$ cat config.mk
export PLATFORM = ihp-sg13g2
export DESIGN_NAME = instr_mem_loader
export DESIGN_NICKNAME = d
export VERILOG_FILES = /design/src/rtl/instr_mem_loader_pkg.sv /design/src/rtl/instr_ram.sv /design/src/rtl/instr_mem_loader.sv
export SDC_FILE = /design/constraint.sdc
export NUM_CORES = 1
export LEC_CHECK = 0
export BUFFER_PORTS_ARGS = -buffer_cell sg13g2_buf_4
export CORE_AREA = 18 18 384 241
export DETAILED_ROUTE_END_ITERATION = 8
export DIE_AREA = 0 0 402 259
export GPL_TIMING_DRIVEN = 0
export PLACE_DENSITY = 0.48
export SYNTH_ARGS = -nofsm -noshare
export SYNTH_HDL_FRONTEND = slang
export SYNTH_HIERARCHICAL = 1
export SYNTH_SLANG_ARGS = --single-unit
$ cat constraint.sdc
create_clock -name CLK -period 1.74 [get_ports CLK]
set_input_delay 0.348 -clock CLK [delete_from_list [all_inputs] [get_ports CLK]]
set_output_delay 0.348 -clock CLK [all_outputs]
set_load 0.02 [all_outputs]
$ cat src/rtl/instr_mem_loader_pkg.sv
// Shared types and constants for the instruction-memory loader and its RAM.
package instr_mem_loader_pkg;

  localparam int unsigned INSTR_W = 8;
  localparam logic [INSTR_W-1:0] FILL_INSTR_DEFAULT = 8'b00000000;

  typedef enum logic [1:0] {
    ST_IDLE = 2'd0,
    ST_LOAD = 2'd1,
    ST_RUN  = 2'd2
  } state_e;

  function automatic int unsigned idx_w(input int unsigned depth);
    return (depth > 1) ? $clog2(depth) : 1;
  endfunction

endpackage

$ cat src/rtl/instr_ram.sv
// DEPTH x INSTR_W instruction store: synchronous write, asynchronous read.
module instr_ram
  import instr_mem_loader_pkg::*;
#(
  parameter int unsigned DEPTH  = 32,
  parameter int unsigned ADDR_W = 8,
  parameter int unsigned AW     = idx_w(DEPTH)
) (
  input  logic               CLK,
  input  logic               we_i,
  input  logic [AW-1:0]      waddr_i,
  input  logic [INSTR_W-1:0] wdata_i,
  input  logic [ADDR_W-1:0]  raddr_i,
  output logic [INSTR_W-1:0] rdata_o
);

  logic [INSTR_W-1:0] mem_q [DEPTH];

  always_ff @(posedge CLK) begin
    if (we_i) mem_q[waddr_i] <= wdata_i;
  end

  // Out-of-range reads return zero; the top masks them anyway.
  always_comb begin
    rdata_o = '0;
    if (32'(raddr_i) < DEPTH) rdata_o = mem_q[raddr_i[AW-1:0]];
  end

endmodule

$ cat src/rtl/instr_mem_loader.sv
// Instruction-memory responder with a byte-wide valid/ready program loader;
// holds the CPU while a program is streamed in.
module instr_mem_loader
  import instr_mem_loader_pkg::*;
#(
  parameter int unsigned         DEPTH      = 32,
  parameter int unsigned         ADDR_W     = 8,
  parameter logic [INSTR_W-1:0]  FILL_INSTR = FILL_INSTR_DEFAULT
) (
  input  logic               CLK,
  input  logic               reset,
  input  logic               load_start,
  input  logic               load_valid,
  input  logic [INSTR_W-1:0] load_byte,
  input  logic               load_last,
  output logic               load_ready,
  input  logic [ADDR_W-1:0]  readingAddress,
  output logic [INSTR_W-1:0] instruction,
  output logic [ADDR_W-1:0]  prog_len,
  output logic               loaded,
  output logic               cpu_hold,
  output logic               overflow_err
);

  localparam int unsigned     AW      = idx_w(DEPTH);
  localparam logic [ADDR_W:0] DEPTH_C = (ADDR_W+1)'(DEPTH);

  state_e             state_q, state_d;
  logic [ADDR_W:0]    ptr_q, ptr_d;
  logic               loaded_q, loaded_d;
  logic               ovf_q, ovf_d;
  logic               ready_q, hold_q;
  logic               we;
  logic [INSTR_W-1:0] rdata;

  // The write pointer doubles as the program length: it only advances on
  // accepted writes and stops at DEPTH because the overflowing byte is dropped.
  always_comb begin
    state_d  = state_q;
    ptr_d    = ptr_q;
    loaded_d = loaded_q;
    ovf_d    = ovf_q;
    we       = 1'b0;
    unique case (state_q)
      ST_IDLE, ST_RUN: begin
        if (load_start) begin
          state_d  = ST_LOAD;
          ptr_d    = '0;
          ovf_d    = 1'b0;
          loaded_d = 1'b0;
        end
      end
      ST_LOAD: begin
        if (load_start) begin
          ptr_d    = '0;
          ovf_d    = 1'b0;
          loaded_d = 1'b0;
        end else if (load_valid && ready_q) begin
          if (ptr_q == DEPTH_C) begin
            ovf_d    = 1'b1;
            loaded_d = 1'b0;
            state_d  = ST_IDLE;
          end else begin
            we    = 1'b1;
            ptr_d = ptr_q + 1'b1;
            if (load_last) begin
              state_d  = ST_RUN;
              loaded_d = 1'b1;
            end
          end
        end
      end
      default: state_d = ST_IDLE;
    endcase
  end

  always_ff @(posedge CLK or negedge reset) begin
    if (!reset) begin
      state_q  <= ST_IDLE;
      ptr_q    <= '0;
      loaded_q <= 1'b0;
      ovf_q    <= 1'b0;
      ready_q  <= 1'b0;
      hold_q   <= 1'b1;
    end else begin
      state_q  <= state_d;
      ptr_q    <= ptr_d;
      loaded_q <= loaded_d;
      ovf_q    <= ovf_d;
      ready_q  <= (state_d == ST_LOAD);
      hold_q   <= (state_d != ST_RUN);
    end
  end

  instr_ram #(
    .DEPTH  (DEPTH),
    .ADDR_W (ADDR_W)
  ) u_ram (
    .CLK     (CLK),
    .we_i    (we),
    .waddr_i (ptr_q[AW-1:0]),
    .wdata_i (load_byte),
    .raddr_i (readingAddress),
    .rdata_o (rdata)
  );

  assign instruction  = (loaded_q && ({1'b0, readingAddress} < ptr_q)) ? rdata : FILL_INSTR;
  assign prog_len     = ptr_q[ADDR_W-1:0];
  assign loaded       = loaded_q;
  assign cpu_hold     = hold_q;
  assign load_ready   = ready_q;
  assign overflow_err = ovf_q;

endmodule

==> flow_metrics.py, run 1 <==
metrics = {
    "outcome": {
        "outcome": "finished, violations left",
        "violations": "negative setup slack",
    },
    "sta": {
        "drv_fanout": 0,
        "setup_viol": 8,
        "finalHoldViolCount": 0,
        "finClkSkew_ps": 6.60,
        "drv_slew": 0,
        "max-slew-margin-rel_pct": 83.9,
        "period_minus_slack_ps": 1920,
        "hold_ws_ps": 231,
        "fmax_ghz": 0.522,
        "finalCritPeriodShare_pct": 110,
        "rsz0062_at_grt": "yes",
        "fin_ws_ps": -176,
        "worstMarginPinSlew_ps": 405,
        "setup_tns_ps": -951,
    },
    "synthesis": {
        "syn-cell-area_sq_um": 24000,
        "synth_warnings": 4,
        "synth.ff_latch_count": 270,
        "syn_avg_cell_area_sq_um": 26.3,
        "synthCells": 910,
        "ys_seq_area_share_pct": 55.2,
        "ys_types": 39,
    },
    "power": {
        "combPwrFrac_pct": 6.6,
        "swShare_pct": 16.3,
        "p_total_mw": 16.1,
        "powerDensity_nw_per_um2": 527,
        "p_int_mw": 13.5,
        "sequentialPowerShare_pct": 55.2,
        "clock_power_share_pct": 38.2,
        "p_sw_mw": 2.61,
        "leakagePower_nw": 3340,
        "vdd_drop_max_v": 0.00842,
    },
    "detailed_routing": {
        "drt_iter0_markers": 253,
        "wl_um": 57200,
        "firstDrtPassIters": 4,
        "drc": 0,
        "wl_per_cell_um": 42.5,
        "final_antenna_net_count": 0,
        "vias": 7924,
        "viasPerCell": 5.88,
    },
    "hold_path": {
        "min_to": "cpu_hold$_DFF_PN1_",
        "holdPathStages": 2,
        "hold_start": "load_start",
        "hold_class": "in -> reg",
    },
    "worst_setup_path": {
        "required_ps": 1390,
        "crit_arrival_ps": 1570,
        "cp_max_fo": 8,
        "worst_setup_path_start_kind": "input pin",
        "r2r-start": "ptr_q[3]$_DFFE_PN0P_",
        "reg2reg_depth": 10,
        "timing.rr.end": "u_ram/mem_q[8][5]$_DFFE_PP_",
        "critPathCaptureType": "primary output",
        "timing.reg2reg.setup_slack_ps": 120,
        "crit_type": "in -> out",
    },
    "layout": {
        "final_common_cell": "dfrbpq_1",
        "fin_cells": 1347,
        "layout-area-overhead-vs-synth_pct": 27.2,
        "insertedDiodeCount": 0,
        "final_core_util_pct": 38.0,
        "final_cell_mix": "dfrbpq_1, mux2_1, tiehi",
        "layout.nets": 1363,
        "drive_above_1_share_pct": 16.9,
    },
    "floorplanning": {
        "die_h_um": 259,
        "start_util_pct": 29.9,
        "die_w_um": 402,
        "tapCellCount": 0,
        "ios": 41,
        "core_area_sq_um": 80200,
        "fp-row-count": 58,
        "dieArea_sq_um": 104000,
    },
    "global_route": {
        "grt_pass1_vias": 8836,
        "grt_max_degree": 9,
        "overflow": 0,
        "grt_usage_pct": 7.23,
        "antenna_found_initial": 0,
        "grt_pass1_wl_um": 79300,
    },
    "placement": {
        "portBuffers": 32,
        "dpl.hpwl_um": 43600,
        "place_inst": 1245,
        "gp_congestion": 0.436,
    },
    "clock_tree": {
        "cts_inserted_buffers": 43,
        "clock_latency_ps": 270,
        "cts_hold_repair.buffers": 0,
        "clock_path_buffers": 3,
        "numClockSinks": 270,
        "root_buffer": "buf_16",
        "clk_pin_slew_ps": 20,
        "cts_tree": "built",
        "htree_levels": 3,
    },
    "job": {
        "maxCapViolCount": 0,
    },
}
[logic make-up after synthesis]
group           count (synthesis)  share of synthesized area [%]
buf+inv                       114                           6.02
other cells                     1                         0.0303
compound gates                 36                           1.47
xor+xnor                        7                          0.424
mux                           341                           31.3
flops                         270                           55.2
simple gates                  141                           5.57
[worst max-delay path by stage]
stage	startpoint	to	depth (start not counted)
3_5_place_dp	readingAddress[2]	instruction[3]	12
4_1_cts	readingAddress[2]	instruction[5]	12
6_report	readingAddress[3]	instruction[0]	12
3_3_place_gp	readingAddress[2]	instruction[2]	10
2_1_floorplan	readingAddress[2]	instruction[3]	8
5_1_grt	readingAddress[2]	instruction[3]	11
[per-layer routing]
layer / vias up / global-route usage (%) / wire length, um
Metal1: 4179 / - / -
Metal2: 3662 / 13.4 / 23900
Metal3: 79 / 15.2 / 32700
Metal4: 4 / 0 / 525
Metal5: - / 0 / 37
[registers in the layout (all words and copies together) (netlist names)]
signal and cells:
cpu_hold 1, loaded 1, overflow_err 1, ptr_q 9, state_q 2, u_ram/mem_q 256
[power groups by stage]
stage / clock (mW) / combinational (mW) / sequential [mW]
2_1_floorplan: 0 / 0.626 / 8.91
3_3_place_gp: 0 / 0.851 / 8.94
3_5_place_dp: 0 / 0.923 / 8.93
4_1_cts: 6.19 / 1.04 / 8.86
5_1_grt: 6.42 / 1.15 / 8.88
6_report: 6.15 / 1.06 / 8.87
[worst max-delay path, stage by stage]
cell and delay (ps):
buf_4 70, buf_4 100, buf_2 130, or2_1 100
buf_2 70, buf_2 130, nor3_1 90, nor4_2 150
o21ai_1 80, nor2_2 90, and2_1 110, buf_4 100
[repair_timing]
item,CTS,global route
gates cloned,0,0
pin swaps,19,21
endpoints found under the setup margin,231,128
gates resized for setup,105,38
setup buffers,28,27
[cell type report]
| cell class | count | area, sq um |
|---|---|---|
| repair buffers | 135 | 2180 |
| fillers | 4794 | 49700 |
| tie cells | 256 | 1860 |
| clock inverters | 1 | 7.26 |
| clock buffers | 49 | 2220 |
| inverters | 12 | 87.1 |
| flip-flops and latches | 270 | 13200 |
| multi-input cells | 525 | 9370 |
| plain buffers | 99 | 1530 |
[cells in the mapped netlist]
master,n,share of area (%)
dfrbpq_1,270,55
inv_4,1,0.045
xnor2_1,5,0.30
a221oi_1,3,0.18
a22oi_1,1,0.045
a21oi_1,6,0.23
nand2_2,2,0.091
nor2_1,50,1.5
nor3_1,9,0.34
or2_1,8,0.30
buf_1,41,1.2
inv_2,2,0.061
nand4_1,4,0.18
nand3b_1,3,0.16
xor2_1,2,0.12
and4_1,1,0.061
and2_1,11,0.42
nand2_1,8,0.24
mux2_1,275,21
o21ai_1,24,0.91
nor2b_1,5,0.19
nor4_2,8,0.73
buf_4,14,0.85
buf_8,23,2.3
nor2b_2,1,0.053
nand2b_2,1,0.061
a21o_1,2,0.11
nand2b_1,16,0.61
mux4_1,66,10
or3_1,2,0.11
nand3_1,6,0.23
nor4_1,3,0.14
and3_1,1,0.053
or4_1,1,0.061
buf_16,3,0.57
buf_2,21,0.79
tiehi,1,0.030
nor2_2,1,0.045
inv_1,9,0.20
[metrics by stage]
| step | instance area [sq um] | worst slack, ps |
|---|---|---|
| after floorplan | 25800 | 221 |
| after global placement | 26300 | -292 |
| after detailed placement | 26600 | -1190 |
| after CTS | 30100 | -263 |
| after global routing | 30500 | -246 |
| final | 30500 | -176 |
No activity file was read; power rests on OpenSTA's default activity.
==> inputs of run 2 (changes only) <==
--- a/config.mk
+++ b/config.mk
@@ -5,10 +5,10 @@
 export SDC_FILE = /design/constraint.sdc
 export NUM_CORES = 1
 export LEC_CHECK = 0
-export BUFFER_PORTS_ARGS = -buffer_cell sg13g2_buf_4
 export CORE_AREA = 18 18 384 241
 export DETAILED_ROUTE_END_ITERATION = 8
 export DIE_AREA = 0 0 402 259
+export DONT_BUFFER_PORTS = 1
 export GPL_TIMING_DRIVEN = 0
 export PLACE_DENSITY = 0.48
 export SYNTH_ARGS = -nofsm -noshare
==> constraint.sdc (replaced) <==
create_clock -name CLK -period 1.74 [get_ports CLK]
set_input_delay 0.348 -clock CLK [delete_from_list [all_inputs] [get_ports CLK]]
set_output_delay 0.348 -clock CLK [all_outputs]
set_load 0.05 [all_outputs]
==> run 2 against run 1 <==
  * The flow still finishes with violations (negative setup slack)
  * Non-clock buffer count down 54
  * Sequential cell count is the same
  * Register-to-register slack got worse by 20 ps
  * Wire length down 1.0%
  * Critical endpoint unchanged
  * Largest power group unchanged
  * Highest routed layer unchanged
==> flow_metrics.py, run 2 (synthesis gave the netlist of run 1 again) <==
metrics = {
    "outcome": {
        "outcome": "finished, violations left",
        "violations": "negative setup slack",
    },
    "worst_setup_path": {
        "critPathCaptureType": "primary output",
        "worst_setup_path_start_kind": "input pin",
        "crit_arrival_ps": 1550,
        "worstSetupStartpoint": "readingAddress[2]",
        "timing.reg2reg.setup_slack_ps": 100,
        "r2r-start": "ptr_q[3]$_DFFE_PN0P_",
        "timing.rr.end": "state_q[0]$_DFF_PN0_",
        "reg2reg_depth": 14,
        "required_ps": 1390,
        "cp_max_fo": 6,
        "endpoint": "instruction[0]",
        "crit_type": "in -> out",
    },
    "clock_tree": {
        "cts_tree": "built",
        "clock_path_buffers": 3,
        "root_buffer": "buf_16",
        "numClockSinks": 270,
        "clk_pin_slew_ps": 30,
        "htree_levels": 3,
        "cts_inserted_buffers": 43,
        "cts_hold_repair.buffers": 0,
        "clock_latency_ps": 270,
    },
    "detailed_routing": {
        "drc": 0,
        "drt_iter0_markers": 357,
        "viasPerCell": 6.05,
        "final_antenna_net_count": 0,
        "wl_um": 56600,
        "wl_per_cell_um": 43.8,
        "firstDrtPassIters": 4,
        "vias": 7829,
    },
    "sta": {
        "finClkSkew_ps": 4.57,
        "finalHoldViolCount": 0,
        "finalCritPeriodShare_pct": 109,
        "rsz0062_at_grt": "yes",
        "drv_slew": 0,
        "drv_fanout": 0,
        "setup_viol": 8,
        "fmax_ghz": 0.527,
        "fin_ws_ps": -157,
        "worstMarginPinSlew_ps": 432,
        "period_minus_slack_ps": 1900,
        "max-slew-margin-rel_pct": 82.8,
    },
    "power": {
        "p_total_mw": 16.0,
        "vdd_drop_max_v": 0.00844,
        "leakagePower_nw": 3390,
        "powerDensity_nw_per_um2": 541,
    },
    "layout": {
        "final_cell_mix": "mux2_1, dfrbpq_1, tiehi",
        "largest_register_ffs": 256,
        "top_regs": "u_ram/mem_q (256), ptr_q (9), state_q (2)",
        "insertedDiodeCount": 0,
        "layout-area-overhead-vs-synth_pct": 23.4,
        "final_common_cell": "mux2_1",
        "layout.nets": 1309,
        "largest-register": "u_ram/mem_q",
        "drive_above_1_share_pct": 15.0,
        "filler_cell_count": 4771,
    },
    "floorplanning": {
        "start_util_pct": 29.9,
        "die_w_um": 402,
        "dieArea_sq_um": 104000,
        "fp-row-count": 58,
        "core_area_sq_um": 80200,
        "tapCellCount": 0,
        "die_h_um": 259,
        "ios": 41,
    },
    "global_route": {
        "grt_pass1_vias": 8604,
        "grt_usage_pct": 7.17,
        "grt_pass1_wl_um": 78200,
        "overflow": 0,
        "grt_max_degree": 15,
        "antenna_found_initial": 0,
    },
    "hold_path": {
        "hold_class": "in -> reg",
    },
    "placement": {
        "dpl.hpwl_um": 43000,
        "portBuffers": 0,
        "pre_cts_ws_ps": -1170,
        "gp_congestion": 0.436,
    },
    "job": {
        "maxCapViolCount": 0,
    },
}
## run 2: report_power, final
part           internal, mW  total (mW)  switching, mW
registers              8.78        8.88          0.102
logic                 0.535       0.997          0.462
clock network          4.10        6.12           2.02
total                  13.4        16.0           2.58
## run 2: metrics by stage
step / area [sq um] / hold slack (ps) / utilization [%] / instances / setup TNS [ps]
2_1_floorplan: 25800 / 298 / - / 1165 / 0
3_3_place_gp: 25800 / 308 / 32.2 / 1165 / -5680
3_5_place_dp: 26200 / 309 / 32.6 / 1211 / -27190
4_1_cts: 29400 / 101 / 36.6 / 1282 / -1050
5_1_grt: 29600 / 99.8 / 36.9 / 1293 / -1230
6_report: 29600 / 137 / 36.9 / 1293 / -656
## run 2: how the worst min path moves through the flow
stage	to	cells past startpoint	start	slack [ps]
6_report	state_q[1]$_DFF_PN0_	1	load_start	140
5_1_grt	cpu_hold$_DFF_PN1_	1	load_start	100
4_1_cts	cpu_hold$_DFF_PN1_	1	load_start	100
3_5_place_dp	u_ram/mem_q[17][3]$_DFFE_PP_	1	u_ram/mem_q[17][3]$_DFFE_PP_	310
3_3_place_gp	u_ram/mem_q[28][6]$_DFFE_PP_	1	u_ram/mem_q[28][6]$_DFFE_PP_	310
2_1_floorplan	u_ram/mem_q[17][3]$_DFFE_PP_	1	u_ram/mem_q[17][3]$_DFFE_PP_	300
## run 2: area by class of cell
class / count / area [sq um] / share of cell area, %
repair buffers: 78 / 1210 / 4.10
tie cells: 256 / 1860 / 6.28
plain buffers: 102 / 1590 / 5.39
inverters: 12 / 87.1 / 0.294
flip-flops and latches: 270 / 13200 / 44.7
clock buffers: 49 / 2220 / 7.51
multi-input cells: 525 / 9360 / 31.6
clock inverters: 1 / 7.26 / 0.0245
## run 2: repair_timing
item / CTS / global route
endpoints found under the setup margin: 241 / 204
resized for setup: 91 / 23
pin swaps: 20 / 17
setup buffers: 21 / 11
## run 2: worst max-delay path: stages
cell and delay (ps):
buf_16 50, buf_16 70, buf_16 70, buf_16 70
buf_16 80, buf_4 110, mux4_1 260, mux2_1 140
o21ai_1 110, nor2_2 70, and2_2 170
## run 2: routing by layer
| layer | routed length [um] | global-route usage, % |
|---|---|---|
| Metal2 | 23300 | 13.3 |
| Metal3 | 32100 | 14.9 |
| Metal4 | 948 | 0.0820 |
| Metal5 | 259 | 0.121 |
==> inputs of run 3 (changes only) <==
--- a/config.mk
+++ b/config.mk
@@ -5,12 +5,13 @@
 export SDC_FILE = /design/constraint.sdc
 export NUM_CORES = 1
 export LEC_CHECK = 0
-export CORE_AREA = 18 18 384 241
+export CORE_AREA = 18 18 332 210
+export CTS_CLUSTER_SIZE = 7
 export DETAILED_ROUTE_END_ITERATION = 8
-export DIE_AREA = 0 0 402 259
+export DIE_AREA = 0 0 350 228
 export DONT_BUFFER_PORTS = 1
 export GPL_TIMING_DRIVEN = 0
-export PLACE_DENSITY = 0.48
+export PLACE_DENSITY = 0.59
 export SYNTH_ARGS = -nofsm -noshare
 export SYNTH_HDL_FRONTEND = slang
 export SYNTH_HIERARCHICAL = 1
==> run 3 against run 2 <==
  * The run still ends with negative setup slack unresolved
  * Largest power group unchanged
  * Setup slack got worse by 15 ps
  * Clock skew is essentially flat
  * Core utilization rose by 13 points
  * Critical path type unchanged
  * Wire length fell by 11%
  * Global-route usage up 1.2 points
  * Maximum frequency is 0.78% lower
  * Cell area down 0.53%
  * Sequential cell count is the same
  * Cell count fell by 0.46%
  * Clock power about the same
  * Combinational power down 7.4%
  * Via count decreased by 1.6%
==> flow_metrics.py, run 3 (synthesis gave the netlist of run 1 again) <==
metrics = {
    "floorplanning": {
        "core_area_sq_um": 59200,
        "ios": 41,
        "tapCellCount": 0,
        "dieArea_sq_um": 79800,
        "die_h_um": 228,
        "die_w_um": 350,
        "fp-row-count": 50,
        "start_util_pct": 40.5,
    },
    "sta": {
        "fin_ws_ps": -172,
        "finClkSkew_ps": 4.32,
        "drv_slew": 0,
        "max-slew-margin-rel_pct": 80.6,
        "hold_ws_ps": 139,
        "finalHoldViolCount": 0,
        "period_minus_slack_ps": 1910,
        "worstMarginPinSlew_ps": 487,
        "fmax_ghz": 0.523,
        "setup_viol": 8,
        "drv_fanout": 0,
        "rsz0062_at_grt": "yes",
        "finalCritPeriodShare_pct": 110,
    },
    "outcome": {
        "outcome": "finished, violations left",
        "violations": "negative setup slack",
    },
    "placement": {
        "dpl.hpwl_um": 38300,
        "gp_congestion": 0.438,
        "pre_cts_ws_ps": -1110,
        "postPlaceCellArea_sq_um": 26200,
        "portBuffers": 0,
        "place_inst": 1211,
    },
    "detailed_routing": {
        "drc": 0,
        "wl_per_cell_um": 39.2,
        "final_antenna_net_count": 0,
        "drt_iter0_markers": 244,
        "wl_um": 50400,
        "firstDrtPassIters": 4,
        "vias": 7704,
        "viasPerCell": 5.99,
    },
    "job": {
        "maxCapViolCount": 0,
    },
    "global_route": {
        "grt_pass1_vias": 8510,
        "antenna_found_initial": 0,
        "grt_pass1_wl_um": 71800,
        "overflow": 0,
        "grt_max_degree": 15,
        "grt_usage_pct": 8.33,
    },
    "worst_setup_path": {
        "cp_slowest_cell": "and2_2",
        "cp_max_fo": 8,
        "worstPathCellList": "buf_16 > buf_16 > buf_16 > buf_16 > buf_16 > mux4_1 > mux2_1 > nor2_2 > nor4_2 > and2_2",
        "path_buf_inv": 5,
        "worst_setup_path_start_kind": "input pin",
        "cpPeakStageDelay_ps": 240,
        "required_ps": 1390,
        "crit_arrival_ps": 1560,
        "path_common_cell": "buf_16",
        "crit_type": "in -> out",
        "critPathCaptureType": "primary output",
        "cp_top_family": "simple AND/OR/NAND/NOR gates",
    },
    "layout": {
        "final_common_cell": "mux2_1",
        "drive_above_1_share_pct": 14.0,
        "largest-register": "u_ram/mem_q",
        "layout-area-overhead-vs-synth_pct": 22.8,
        "top_regs": "u_ram/mem_q (256), ptr_q (9), state_q (2)",
        "insertedDiodeCount": 0,
        "fin_cells": 1287,
        "largest_register_ffs": 256,
        "design_area_sq_um": 29400,
        "final_cell_mix": "mux2_1, dfrbpq_1, tiehi",
        "layout.nets": 1308,
    },
    "clock_tree": {
        "clk_pin_slew_ps": 20,
        "clock_latency_ps": 270,
        "clock_path_buffers": 3,
        "cts_tree": "built",
        "cts_inserted_buffers": 48,
        "root_buffer": "buf_16",
        "cts_hold_repair.buffers": 0,
        "numClockSinks": 270,
        "htree_levels": 3,
    },
    "power": {
        "leakagePower_nw": 2090,
        "vdd_drop_max_v": 0.00675,
        "p_total_mw": 16.0,
        "powerDensity_nw_per_um2": 542,
    },
    "hold_path": {
        "hold_class": "in -> reg",
    },
}
run 3: cell count changes in the layout (fill, tap and decap cells not counted), moves of 3 or more:
cell,change
buf_4,+3
buf_16,-3
mux2_1,+9
buf_2,-5
mux2_2,-9
dfrbpq_2,-3
dfrbpq_1,+3
run 3: timing repair:
action / CTS / global route
cloned: 0 / 0
setup endpoints to repair: 230 / 103
setup buffers: 15 / 13
pin swaps: 20 / 12
resized for setup: 89 / 15
run 3: metal layers:
layer   track usage, %  routed length, um  vias to the layer above  part of all wire, %
Metal5               0                  0                        -                    0
Metal4               0                312                        0                 0.62
Metal3            16.7              27400                       63                   54
Metal2            16.5              22700                     3575                   45
Metal1               -                  -                     4066                    -
run 3: final cells by class:
| cell class | count | area [sq um] |
|---|---|---|
| timing repair buffer | 74 | 1120 |
| multi-input combinational | 525 | 9370 |
| clock buffer | 50 | 2250 |
| tie | 256 | 1860 |
| sequential | 270 | 13200 |
| buffer | 100 | 1510 |
| inverter | 12 | 87.1 |
| fill | 3114 | 29800 |
run 3: path summary, 6_finish.rpt:
kind                            slack (ps)  depth (start not counted)                         start                           end
min in group asynchronous              170                          0                         reset      overflow_err$_DFFE_PN0P_
max in group asynchronous             1540                          0                         reset          ptr_q[5]$_DFFE_PN0P_
worst min-delay path                   140                          1                    load_start          state_q[1]$_DFF_PN0_
worst max-delay path                  -170                         10             readingAddress[2]                instruction[5]
worst min register to register         310                          1  u_ram/mem_q[25][7]$_DFFE_PP_  u_ram/mem_q[25][7]$_DFFE_PP_
worst max register to register          80                          9          state_q[0]$_DFF_PN0_  u_ram/mem_q[12][6]$_DFFE_PP_
run 3: stage by stage:
step / setup TNS, ps / utilization, %
detailed placement: -24480 / 44.2
finish: -994 / 49.7
global route: -1520 / 49.7
global placement: -2690 / 43.6
CTS: -1150 / 49.3
floorplan: 0 / -
run 3: report_power, final:
| group | switching [mW] | total, mW | internal [mW] |
|---|---|---|---|
| clock network | 2.02 | 6.15 | 4.13 |
| registers | 0.106 | 8.89 | 8.78 |
| logic | 0.405 | 0.923 | 0.518 |
